File: src/rtl/core_ex_lsu_bus.sv
// core_ex_lsu_bus: EX-stage load/store unit on a valid/ready memory bus.
// Define CORE_LSU_TIMEOUT_EN to bound the REQ/RSP wait to TIMEOUT cycles.
module core_ex_lsu_bus #(
  parameter int unsigned XLEN    = 32,
  parameter int unsigned TIMEOUT = 255
) (
  input  logic              clk,
  input  logic              rst_n,
  input  logic              lsu_i_valid,
  output logic              lsu_i_ready,
  input  logic              lsu_i_load,
  input  logic              lsu_i_store,
  input  logic [1:0]        lsu_i_size,
  input  logic              lsu_i_unsigned,
  input  logic [XLEN-1:0]   lsu_i_addr,
  input  logic [XLEN-1:0]   lsu_i_wdata,
  output logic              lsu_o_valid,
  input  logic              lsu_o_ready,
  output logic [XLEN-1:0]   lsu_o_rdata,
  output logic              lsu_o_err,
  output logic              mem_req_valid,
  input  logic              mem_req_ready,
  output logic [XLEN-1:0]   mem_req_addr,
  output logic              mem_req_wen,
  output logic [XLEN-1:0]   mem_req_wdata,
  output logic [XLEN/8-1:0] mem_req_wmask,
  input  logic              mem_rsp_valid,
  output logic              mem_rsp_ready,
  input  logic [XLEN-1:0]   mem_rsp_rdata,
  input  logic              mem_rsp_err
);
  localparam int unsigned NB = XLEN / 8;
  localparam int unsigned LW = $clog2(NB);

  typedef enum logic [1:0] {
    IDLE,
    REQ,
    RSP,
    DONE
  } state_e;

  state_e          state_q, state_d;
  logic            ld_q, ld_d;
  logic            st_q, st_d;
  logic            uns_q, uns_d;
  logic            err_q, err_d;
  logic [1:0]      size_q, size_d;
  logic [XLEN-1:0] addr_q, addr_d;
  logic [XLEN-1:0] wdata_q, wdata_d;
  logic [XLEN-1:0] res_q, res_d;

  logic [LW-1:0]   lane;
  logic            bad_i;
  logic            op_i;
  logic            tmo;
  logic [7:0]      ones;
  logic [XLEN-1:0] sh;
  logic [XLEN-1:0] ext_mask;
  logic            sign;
  logic [XLEN-1:0] load_val;

  assign lane = addr_q[LW-1:0];
  assign op_i = lsu_i_load | lsu_i_store;

  // Alignment and size legality of the presented instruction
  always_comb begin
    bad_i = 1'b0;
    unique case (lsu_i_size)
      2'd0:    bad_i = 1'b0;
      2'd1:    bad_i = lsu_i_addr[0];
      2'd2:    bad_i = |lsu_i_addr[1:0];
      default: bad_i = (XLEN != 64) || (|lsu_i_addr[2:0]);
    endcase
  end

  always_comb begin
    ones = 8'hFF;
    unique case (size_q)
      2'd0:    ones = 8'h01;
      2'd1:    ones = 8'h03;
      2'd2:    ones = 8'h0F;
      default: ones = 8'hFF;
    endcase
  end

  // Load alignment: shift lane down, truncate to size, extend
  always_comb begin
    sh       = mem_rsp_rdata >> {lane, 3'b000};
    ext_mask = '1;
    sign     = sh[XLEN-1];
    unique case (size_q)
      2'd0: begin
        ext_mask = XLEN'(8'hFF);
        sign     = sh[7];
      end
      2'd1: begin
        ext_mask = XLEN'(16'hFFFF);
        sign     = sh[15];
      end
      2'd2: begin
        ext_mask = XLEN'(32'hFFFF_FFFF);
        sign     = sh[31];
      end
      default: ;
    endcase
    load_val = sh & ext_mask;
    if (sign && !uns_q) begin
      load_val = load_val | ~ext_mask;
    end
  end

  assign lsu_i_ready   = (state_q == IDLE);
  assign mem_req_valid = (state_q == REQ);
  assign mem_rsp_ready = (state_q == RSP);
  assign lsu_o_valid   = (state_q == DONE);

  assign mem_req_addr  = mem_req_valid ?
                         {addr_q[XLEN-1:LW], {LW{1'b0}}} : '0;
  assign mem_req_wen   = mem_req_valid & st_q;
  assign mem_req_wdata = mem_req_valid ?
                         (wdata_q << {lane, 3'b000}) : '0;
  assign mem_req_wmask = mem_req_wen ?
                         (NB'(ones) << lane) : '0;

  assign lsu_o_rdata   = lsu_o_valid ? res_q : '0;
  assign lsu_o_err     = lsu_o_valid & err_q;

`ifdef CORE_LSU_TIMEOUT_EN
  logic [15:0] cnt_q, cnt_d;

  assign cnt_d = (state_q == REQ || state_q == RSP) ?
                 cnt_q + 16'd1 : '0;
  assign tmo   = (cnt_q >= 16'(TIMEOUT - 1));

  always_ff @(posedge clk or negedge rst_n) begin
    if (!rst_n) begin
      cnt_q <= '0;
    end else begin
      cnt_q <= cnt_d;
    end
  end
`else
  assign tmo = 1'b0;
`endif

  always_comb begin
    state_d = state_q;
    ld_d    = ld_q;
    st_d    = st_q;
    uns_d   = uns_q;
    size_d  = size_q;
    addr_d  = addr_q;
    wdata_d = wdata_q;
    res_d   = res_q;
    err_d   = err_q;
    unique case (state_q)
      IDLE: begin
        if (lsu_i_valid) begin
          ld_d    = lsu_i_load;
          st_d    = lsu_i_store;
          uns_d   = lsu_i_unsigned;
          size_d  = lsu_i_size;
          addr_d  = lsu_i_addr;
          wdata_d = lsu_i_wdata;
          res_d   = '0;
          err_d   = op_i & bad_i;
          state_d = (op_i && !bad_i) ? REQ : DONE;
        end
      end
      REQ: begin
        if (mem_req_ready) begin
          state_d = RSP;
        end else if (tmo) begin
          state_d = DONE;
          res_d   = '0;
          err_d   = 1'b1;
        end
      end
      RSP: begin
        // A response in the limit cycle takes priority over timeout
        if (mem_rsp_valid) begin
          state_d = DONE;
          res_d   = ld_q ? load_val : '0;
          err_d   = mem_rsp_err;
        end else if (tmo) begin
          state_d = DONE;
          res_d   = '0;
          err_d   = 1'b1;
        end
      end
      DONE: begin
        if (lsu_o_ready) begin
          state_d = IDLE;
        end
      end
      default: state_d = IDLE;
    endcase
  end

  always_ff @(posedge clk or negedge rst_n) begin
    if (!rst_n) begin
      state_q <= IDLE;
      ld_q    <= 1'b0;
      st_q    <= 1'b0;
      uns_q   <= 1'b0;
      size_q  <= '0;
      addr_q  <= '0;
      wdata_q <= '0;
      res_q   <= '0;
      err_q   <= 1'b0;
    end else begin
      state_q <= state_d;
      ld_q    <= ld_d;
      st_q    <= st_d;
      uns_q   <= uns_d;
      size_q  <= size_d;
      addr_q  <= addr_d;
      wdata_q <= wdata_d;
      res_q   <= res_d;
      err_q   <= err_d;
    end
  end

endmodule

File: config.mk
export PLATFORM = ihp-sg13g2
export DESIGN_NAME = core_ex_lsu_bus
export DESIGN_NICKNAME = d
export VERILOG_FILES = /design/src/rtl/core_ex_lsu_bus.sv
export SDC_FILE = /design/constraint.sdc
export NUM_CORES = 1
export LEC_CHECK = 0
export BUFFER_PORTS_ARGS = -buffer_cell sg13g2_buf_2
export CAP_MARGIN = 10
export CORE_AREA = 18 18 141 265
export CTS_CLUSTER_SIZE = 5
export DETAILED_ROUTE_END_ITERATION = 8
export DIE_AREA = 0 0 159 283
export GPL_ROUTABILITY_DRIVEN = 0
export SYNTH_ARGS = -nofsm -noshare
export SYNTH_HDL_FRONTEND = slang
export SYNTH_SLANG_ARGS = --single-unit
File: constraint.sdc
create_clock -name clk -period 1.3 [get_ports clk]
set_clock_uncertainty 0.1 [all_clocks]
set_input_delay 0.26 -clock clk [delete_from_list [all_inputs] [get_ports clk]]
set_output_delay 0.26 -clock clk [all_outputs]
set_load 0.02 [all_outputs]
==> flow_summary.yaml, run 1 <==
clock_tree:
  cts.hold.buffers_added: 0
  clk_latency_ps: 290
  cts_buffers: 17
  clock_tree.htree_level_count: 4
  cts_sinks: 104
  cts_max_path_buffers: 2
  clk_transition_reported_paths_ps: 30
  clock-root-buffer: "sg13g2_buf_8"
  cts_tree: "built"
pwr:
  vdd.ir_drop.worst_mv: 11.0
  power.density_cell_area_nw_per_um2: 1120
  cellLeakagePower_nw: 1100
global_routing:
  grt.overflow.total: 0
  first_global_vias: 5388
  antenna_found_initial: 0
  track_usage_pct: 7.63
  grt_pass1_wl_mm: 38.3
  grt_start_max_net_pins: 17
sta:
  clock.fmax_ghz: 0.660
  timing_max_transition_violations_final: 0
  tightestPinTransition_ps: 347
  setup_viol: 100
  post_route_clock_period_utilization_pct: 117
  finalCriticalPeriod_ps: 1510
  grt_setup_unrepaired: "true"
  timing.max_slew.rel_slack_pct: 86.2
  finalSetupTns_ps: -11160
  setup_ws_ps: -215
  hold-worst-slack_ps: 55.1
  number_of_max_fanout_violations_in_the_final_report: 1
  hold_violations: 0
layout:
  final_core_utilization_pct: 49.6
  antenna-diode-count: 0
  area.growth.synth_to_final_pct: 45.5
  layoutNonFillerInstCount: 828
  final_layout_size_suffix_gt1_share_pct: 42.5
  layout.nets: 930
synth:
  synth_area_per_cell_um2: 19.3
  fraction_of_the_yosys_area_taken_by_sequential_cells_pct: 49.7
  synth_largest_area_cell: "sg13g2_dfrbpq_1"
  synth_largest_type_area_fraction_pct: 49.7
  synth_top_flop_cell: "sg13g2_dfrbpq_1"
  synth.cells.most_frequent: "117 x sg13g2_mux2_1, 104 x sg13g2_dfrbpq_1, 80 x sg13g2_and2_1"
  synth.top_cells.by_area: "sg13g2_dfrbpq_1 50%, sg13g2_mux2_1 21%, sg13g2_and2_1 7.1%"
  ys_types: 30
  gate_count_after_technology_mapping: 532
  post_synth_instance_area_um2: 10300
  synth_most_common_cell: "sg13g2_mux2_1"
  yosysWarnings: 1
  yosys_register_bits: 104
floorplan:
  die_height_um: 283
  design.die.area_um2: 45000
  coreArea_um2: 30100
  floorplan.initialDensity_pct: 34.1
  pin_count: 214
  rows: 65
  die_width_um: 159
  nWellTaps: 0
routing:
  detail_route.vias_per_cell: 5.87
  route.detailed.drc: 0
  ant_nets: 0
  wl_per_cell_um: 31.9
  drt_wl_total_mm: 26.4
  first_pass_iters: 4
  vias: 4859
  drt_first_iter_violations: 230
placed_design:
  hpwlAfterDp_mm: 21.1
  dpl.cell_count: 786
  numPortBuffers: 211
critical_path:
  crit_path_top_delay_cell: "sg13g2_dfrbpq_2"
  path_class: "reg2out"
  reg2reg_depth: 8
  critPathArrivalTime_ps: 1150
  worstPathMaxFanout: 8
  crit_path_end_kind: "output pin"
  path_cells: "buf_8 > buf_8 > nor2b_1 > a21oi_1 > o21ai_1 > and2_1 > buf_8"
  path_common_cell: "sg13g2_buf_8"
  crit_path_max_incr_delay_ps: 190
  critical_path.startpoint_type: "flip-flop"
  worst-endpoint-required_ps: 940
worst_hold_path:
  worstHoldPathCells: 2
  hold_path.class: "in2reg"
flow_run:
  drv.max_cap_violation_count: 0
status:
  outcome: "finished, violations left"
  violations: "fanout limit, setup timing"
## timing repair
action                     CTS  global route
gates resized for setup     84            83
pin swaps                   22            25
setup endpoints to repair  102           180
setup buffers               11            11
## layout by cell type, fill, tap and decap left out, types with 2 or more instances in the layout
cell	n
sg13g2_buf_2	189
sg13g2_mux2_1	117
sg13g2_dfrbpq_1	100
sg13g2_buf_8	79
sg13g2_and2_1	68
sg13g2_a22oi_1	35
sg13g2_buf_1	34
sg13g2_nand2_1	33
sg13g2_buf_16	25
sg13g2_o21ai_1	20
sg13g2_inv_1	18
sg13g2_nor2_1	16
sg13g2_and2_2	12
sg13g2_nor2_2	9
sg13g2_a221oi_1	8
sg13g2_nand2_2	7
sg13g2_nor2b_2	6
sg13g2_a21oi_2	6
sg13g2_nor2b_1	6
sg13g2_buf_4	6
sg13g2_nand2b_1	5
sg13g2_a21oi_1	4
sg13g2_nand3_1	4
sg13g2_dfrbpq_2	4
sg13g2_nor3_2	3
sg13g2_inv_2	2
sg13g2_or2_1	2
sg13g2_mux4_1	2
sg13g2_tielo	2
## cells by family (layout without fill, tap and decap cells)
family	after synthesis	count (layout)	share of synthesized area [%]
AO/OA/AOI/OAI	73	73	7.49
flip-flops	104	104	49.7
AND/OR/NAND/NOR	175	175	14.7
other	1	2	0.0708
buffers and inverters	60	355	6.57
multiplexers	119	119	21.5
## final timing paths
| kind | from | endpoint | slack (ps) |
|---|---|---|---|
| worst max-delay path | addr_q[0] | mem_req_wdata[27] | -210 |
| worst min-delay path | lsu_i_wdata[25] | wdata_q[25] | 60 |
| worst max register to register | state_q[1] | res_q[27] | 30 |
| worst min register to register | res_q[11] | res_q[11] | 190 |
| max in group asynchronous | rst_n | wdata_q[15] | 520 |
| min in group asynchronous | rst_n | wdata_q[28] | 120 |
## layout make-up
cell class,count,area [µm²]
sequential,104,5100
clock buffer,17,749
inverter,14,98.0
clock inverter,8,43.5
timing repair buffer,316,4300
multi-input combinational,367,4620
tie,2,14.5
fill,1667,15200
## per-stage QoR
stage,area [µm²],setup slack [ps],power [W]
finish,14900,-215,0.0167
global route,14900,-270,0.0174
CTS,14200,-213,0.0160
detailed placement,12500,-4.08,0.0124
global placement,12500,22.4,0.0123
floorplan,10300,53.8,0.0107
## where the power goes
group / internal [W] / switching, W
combinational: 0.00388 / 0.00275
clock: 0.00186 / 0.000942
sequential: 0.00650 / 0.000749
## per-layer routing
layer | up-vias | wire [µm] | track usage [%]
Metal5 | - | 7 | 0
Metal4 | 2 | 672 | 0.0200
Metal2 | 2236 | 11200 | 15.6
Metal1 | 2501 | - | -
Metal3 | 120 | 14500 | 14.9
## critical path, delay by kind of cell (launching register included)
family | cells | cell delay, ps
compound gates | 2 | 220
buf+inv | 3 | 260
flops | 1 | 190
simple gates | 2 | 190
## registers in the layout, indices dropped and copies added, names as in the netlist
name / cells
addr_q: 32
uns_q: 1
res_q: 32
state_q: 2
st_q: 1
wdata_q: 32
size_q: 2
ld_q: 1
err_q: 1
(Power assumes the default switching activity.)
==> inputs of run 2 (changes only) <==
--- a/config.mk
+++ b/config.mk
@@ -5,12 +5,13 @@
 export SDC_FILE = /design/constraint.sdc
 export NUM_CORES = 1
 export LEC_CHECK = 0
-export BUFFER_PORTS_ARGS = -buffer_cell sg13g2_buf_2
+export ABC_AREA = 1
+export BUFFER_PORTS_ARGS = -buffer_cell sg13g2_buf_4
 export CAP_MARGIN = 10
-export CORE_AREA = 18 18 141 265
+export CORE_AREA = 18 18 142 268
 export CTS_CLUSTER_SIZE = 5
 export DETAILED_ROUTE_END_ITERATION = 8
-export DIE_AREA = 0 0 159 283
+export DIE_AREA = 0 0 160 286
 export GPL_ROUTABILITY_DRIVEN = 0
 export SYNTH_ARGS = -nofsm -noshare
 export SYNTH_HDL_FRONTEND = slang
==> flow_summary.yaml, run 2 <==
floorplan:
  nWellTaps: 0
  rows: 65
  die_height_um: 286
  coreArea_um2: 30300
  pin_count: 214
  design.die.area_um2: 45800
  die_width_um: 160
  floorplan.initialDensity_pct: 34.7
routing:
  metal3WireLength_mm: 12.6
  first_pass_iters: 5
  detail_route.vias_per_cell: 5.45
  metal4_wl_post_dr_um: 891
  vias: 5782
  wl_per_cell_um: 27.7
  route.detailed.drc: 0
  metal2Wirelength_mm: 15.9
  drt_wl_total_mm: 29.4
  drt_first_iter_violations: 271
  ant_nets: 0
placed_design:
  hpwlAfterDp_mm: 24.1
  post-place-ws_ps: -81.6
  numPortBuffers: 211
global_routing:
  grt_start_max_net_pins: 17
  grt_pass1_wl_mm: 43.2
  antenna_found_initial: 0
  track_usage_pct: 8.56
  first_global_vias: 5989
  grt.overflow.total: 0
critical_path:
  crit_path_end_kind: "output pin"
  crit_path_max_incr_delay_ps: 190
  crit_path_top_delay_cell: "sg13g2_dfrbpq_2"
  worstPathMaxFanout: 7
  critical_path.startpoint_type: "flip-flop"
  worst-endpoint-required_ps: 940
  path_class: "reg2out"
  path_cells: "inv_2 > nor2_2 > buf_2 > nand2_2 > buf_8 > o21ai_1 > buf_4"
  r2r_slack_ps: -140
  critPathArrivalTime_ps: 1270
clock_tree:
  cts_max_path_buffers: 2
  clk_transition_reported_paths_ps: 30
  cts_tree: "built"
  cts_buffers: 17
  cts.hold.buffers_added: 0
  cts_sinks: 104
  clock_tree.htree_level_count: 4
  clk_latency_ps: 300
  clock-root-buffer: "sg13g2_buf_8"
layout:
  final_layout_size_suffix_gt1_share_pct: 40.2
  reg_top3: "addr_q x32, res_q x32, wdata_q x32"
  layout.cells.most_common: "sg13g2_buf_4"
  multi_input_area_um2: 4840
  antenna-diode-count: 0
  layout.nets: 1163
  mostFrequentLayoutCells: "175 x sg13g2_buf_4, 135 x sg13g2_nand2_1, 100 x sg13g2_dfrbpq_1"
  area.growth.synth_to_final_pct: 61.5
  layout.area.seq_um2: 5100
  filler_cell_count: 1674
synth:
  synth.top_cells.by_area: "sg13g2_dfrbpq_1 48%, sg13g2_nand2_1 11%, sg13g2_mux2_1 8.1%"
  synth_area_per_cell_um2: 14.9
  yosysWarnings: 1
  fraction_of_the_yosys_area_taken_by_sequential_cells_pct: 48.4
  synth_most_common_cell: "sg13g2_nand2_1"
  ys_types: 23
  post_synth_instance_area_um2: 10500
  synth_top_flop_cell: "sg13g2_dfrbpq_1"
  gate_count_after_technology_mapping: 708
  synth_largest_type_area_fraction_pct: 48.4
  synth.cells.most_frequent: "161 x sg13g2_nand2_1, 104 x sg13g2_dfrbpq_1, 69 x sg13g2_o21ai_1"
  yosys_register_bits: 104
  synth_largest_area_cell: "sg13g2_dfrbpq_1"
status:
  outcome: "finished, violations left"
  violations: "fanout limit, setup timing"
sta:
  timing.max_slew.rel_slack_pct: 90.9
  setup_viol: 134
  setup_ws_ps: -333
  hold-worst-slack_ps: 35.5
  timing_max_transition_violations_final: 0
  grt_setup_unrepaired: "true"
  clock.fmax_ghz: 0.612
  number_of_max_fanout_violations_in_the_final_report: 1
  hold_violations: 0
  finalCriticalPeriod_ps: 1630
  tightestPinTransition_ps: 229
  post_route_clock_period_utilization_pct: 126
pwr:
  power.density_cell_area_nw_per_um2: 1010
  cellLeakagePower_nw: 1000
  vdd.ir_drop.worst_mv: 35.8
flow_run:
  drv.max_cap_violation_count: 0
worst_hold_path:
  hold_path.class: "in2reg"
[run 2: changes by cell type after synthesis, moves of 20 or more]
| cell | change |
|---|---|
| sg13g2_a21oi_1 | +20 |
| sg13g2_a22oi_1 | -24 |
| sg13g2_and2_1 | -80 |
| sg13g2_inv_1 | +49 |
| sg13g2_mux2_1 | -70 |
| sg13g2_nand2_1 | +122 |
| sg13g2_nand3_1 | +29 |
| sg13g2_nor2_1 | +33 |
| sg13g2_nor2b_1 | +44 |
| sg13g2_o21ai_1 | +49 |
[run 2: critical path, delay by kind of cell, from the launching register on]
family / cells / cell delay, ps
buffers and inverters: 4 / 430
flip-flops: 1 / 190
AND/OR/NAND/NOR: 2 / 190
AO/OA/AOI/OAI: 1 / 170
[run 2: logic make-up (layout without fill, tap and decap cells)]
| kind of cell | Yosys count | in the layout | synth area share, % |
|---|---|---|---|
| flops | 104 | 104 | 48.4 |
| mux | 47 | 47 | 8.10 |
| compound gates | 111 | 111 | 9.80 |
| other cells | 1 | 2 | 0.0689 |
| buf+inv | 114 | 466 | 8.70 |
| simple gates | 331 | 331 | 24.9 |
[run 2: routing by layer]
layer	part of all wire, %	track usage (%)
Metal2	54	22.4
Metal3	43	12.9
Metal4	3.0	0.0795
Metal5	0.014	0
[run 2: what timing repair did]
item / 4_1_cts / 5_1_grt
gates resized for setup: 118 / 125
setup buffers: 12 / 16
endpoints found under the hold margin: 0 / 0
pin swaps: 10 / 15
setup endpoints to repair: 136 / 195
[run 2: final timing paths]
| check | start | to | cells past startpoint |
|---|---|---|---|
| min in group asynchronous | rst_n | addr_q[12] | 1 |
| hold / removal | lsu_i_unsigned | uns_q | 3 |
| hold reg to reg | ld_q | ld_q | 2 |
| max in group asynchronous | rst_n | res_q[25] | 3 |
| setup reg to reg | state_q[1] | res_q[4] | 12 |
| setup / recovery | state_q[0] | mem_req_wdata[17] | 7 |
[run 2: final cells by class]
cell class,instances,share of cell area (%)
Clock buffer,17,4.40
Clock inverter,8,0.256
Inverter,68,2.43
Multi-Input combinational cell,489,28.5
Sequential cell,104,30.0
Tie cell,2,0.0853
Timing Repair Buffer,373,34.4
[run 2: stage by stage]
stage / TNS, ps / instances / power (W) / area [µm²] / utilization (%)
finish: -22020 / 1061 / 0.0172 / 17000 / 56.1
global route: -33640 / 1061 / 0.0180 / 17000 / 56.1
CTS: -24000 / 1047 / 0.0162 / 16000 / 52.8
detailed placement: -1900 / 1011 / 0.0126 / 14500 / 47.7
global placement: -640 / 1011 / 0.0125 / 14500 / 47.7
floorplan: -794 / 709 / 0.0101 / 10500 / -
[run 2: report_power, final]
group          switching [W]  total, W  internal (W)
registers           0.000496   0.00669       0.00620
clock network       0.000981   0.00284       0.00186
logic                0.00346   0.00763       0.00416
==> inputs of run 3 (changes only) <==
--- a/config.mk
+++ b/config.mk
@@ -13,6 +13,7 @@
 export DETAILED_ROUTE_END_ITERATION = 8
 export DIE_AREA = 0 0 160 286
 export GPL_ROUTABILITY_DRIVEN = 0
+export SKIP_CTS_REPAIR_TIMING = 1
 export SYNTH_ARGS = -nofsm -noshare
 export SYNTH_HDL_FRONTEND = slang
 export SYNTH_SLANG_ARGS = --single-unit
==> flow_summary.yaml, run 3 (synthesized netlist as in run 2, its figures left out) <==
routing:
  drt_wl_total_mm: 29.1
  vias: 5719
  drt_first_iter_violations: 268
  wl_per_cell_um: 27.6
  first_pass_iters: 4
  route.detailed.drc: 0
  detail_route.vias_per_cell: 5.42
  ant_nets: 0
placed_design:
  numPortBuffers: 211
  hpwlAfterDp_mm: 24.1
  dpl.cell_count: 1011
pwr:
  netSwitchingFraction_pct: 28.7
  sequentialPowerShare_pct: 39.0
  vdd.ir_drop.worst_mv: 27.7
  pwr-share-clk_pct: 16.6
  switching_power_w: 0.00491
  power_frac_comb_pct: 44.4
  cellLeakagePower_nw: 1010
  power.density_cell_area_nw_per_um2: 1010
  internal_power_w: 0.0122
  total_power_w: 0.0171
critical_path:
  kind_of_cell_adding_the_most_delay_to_the_critical_path: "buffers and inverters"
  critPathArrivalTime_ps: 1280
  worstPathMaxFanout: 8
  critical_path.startpoint_type: "flip-flop"
  crit_path_max_incr_delay_ps: 190
  crit_path_top_delay_cell: "sg13g2_dfrbpq_2"
  path_class: "reg2out"
  worstPathBufferInverterCount: 4
  r2r_slack_ps: -140
  regToRegEndpoint: "res_q[5]"
  crit_path_end_kind: "output pin"
  timing.rr.start: "state_q[1]"
  worst-endpoint-required_ps: 940
  reg2reg_depth: 12
  path_cells: "inv_2 > nor2_2 > inv_2 > nor2_2 > buf_8 > nand2_2 > o21ai_1 > buf_4"
clock_tree:
  cts_max_path_buffers: 2
  cts_sinks: 104
  cts_tree: "built"
  cts_buffers: 17
  clock-root-buffer: "sg13g2_buf_8"
  clk_latency_ps: 300
  clk_transition_reported_paths_ps: 30
  clock_tree.htree_level_count: 4
sta:
  clock.fmax_ghz: 0.610
  timing_max_transition_violations_final: 0
  number_of_max_fanout_violations_in_the_final_report: 1
  timing.max_slew.rel_slack_pct: 90.7
  hold_violations: 0
  tightestPinTransition_ps: 233
  post_route_clock_period_utilization_pct: 126
  finalSetupTns_ps: -21800
  setup_ws_ps: -338
  hold-worst-slack_ps: 35.4
  setup_viol: 132
  finalCriticalPeriod_ps: 1640
  grt_setup_unrepaired: "true"
status:
  outcome: "finished, violations left"
  violations: "fanout limit, setup timing"
layout:
  final_layout_size_suffix_gt1_share_pct: 40.5
  antenna-diode-count: 0
  mostFrequentLayoutCells: "171 x sg13g2_buf_4, 138 x sg13g2_nand2_1, 100 x sg13g2_dfrbpq_1"
  final_core_utilization_pct: 55.8
  layout.cells.most_common: "sg13g2_buf_4"
  layout.nets: 1158
  filler_cell_count: 1674
  reg_top3: "addr_q x32, res_q x32, wdata_q x32"
  layoutNonFillerInstCount: 1056
  area.growth.synth_to_final_pct: 60.5
floorplan:
  die_height_um: 286
  pin_count: 214
  design.die.area_um2: 45800
  nWellTaps: 0
  rows: 65
  floorplan.initialDensity_pct: 34.7
  die_width_um: 160
  coreArea_um2: 30300
worst_hold_path:
  worstHoldPathCells: 3
  holdPathEnd: "uns_q"
  timing.hold.worst.start: "lsu_i_unsigned"
  hold_path.class: "in2reg"
global_routing:
  grt.overflow.total: 0
  grt_start_max_net_pins: 17
  track_usage_pct: 8.40
  grt_pass1_wl_mm: 42.3
  antenna_found_initial: 0
  first_global_vias: 5919
flow_run:
  drv.max_cap_violation_count: 0
==> run 3: changes by cell type in the layout (fill, tap and decap cells not counted), moves of 3 or more <==
| cell | before | now |
|---|---|---|
| sg13g2_nand2_1 | 135 | 138 |
| sg13g2_nor2b_1 | 24 | 8 |
| sg13g2_nor2b_2 | 32 | 48 |
| sg13g2_buf_2 | 27 | 24 |
| sg13g2_nand2_2 | 30 | 27 |
| sg13g2_buf_4 | 175 | 171 |
| sg13g2_buf_1 | 77 | 81 |
==> run 3: how the worst max path moves through the flow <==
stage                     startpoint                 to  slack (ps)  cells after the start
after floorplan           state_q[0]  mem_req_wdata[20]         -40                      5
after global placement    state_q[1]           res_q[1]         -50                     10
after detailed placement  state_q[1]           res_q[1]         -80                     10
after CTS                 state_q[0]   mem_req_addr[30]        -420                      8
after global routing      state_q[0]   mem_req_addr[25]        -440                      9
final                     state_q[0]  mem_req_wdata[17]        -340                      8
==> run 3: layer usage <==
metal	vias up	routed length, µm	part of all wire (%)	global-route usage [%]
Metal4	0	773	2.7	0.0795
Metal3	110	12500	43	12.7
Metal1	3038	-	-	-
Metal2	2571	15800	54	21.9
Metal5	-	0	0	0
==> run 3: through the flow <==
step / worst slack, ps / cell area (µm²)
after floorplan: -40.1 / 10500
after global placement: -46.3 / 14500
after detailed placement: -81.6 / 14500
after CTS: -417 / 15300
after global routing: -443 / 16900
final: -338 / 16900
==> run 3: worst min-delay path, cell delays in order <==
cell and delay (ps):
sg13g2_buf_4 60, sg13g2_nor2_1 50, sg13g2_a21oi_1 30
==> run 3: power groups by stage <==
stage / registers [W] / clock network (W) / logic (W)
floorplan: 0.00651 / 0 / 0.00358
CTS: 0.00669 / 0.00289 / 0.00592
detailed placement: 0.00671 / 0 / 0.00591
global placement: 0.00671 / 0 / 0.00583
global route: 0.00681 / 0.00302 / 0.00815
finish: 0.00669 / 0.00284 / 0.00761
==> run 3: final cells by class <==
| cell class | instances | area (µm²) | area share (%) |
|---|---|---|---|
| Timing Repair Buffer | 368 | 5700 | 33.7 |
| Sequential cell | 104 | 5100 | 30.2 |
| Multi-Input combinational cell | 489 | 4880 | 28.9 |
| Clock buffer | 17 | 749 | 4.43 |
| Inverter | 68 | 415 | 2.46 |
| Clock inverter | 8 | 43.5 | 0.258 |
| Tie cell | 2 | 14.5 | 0.0859 |
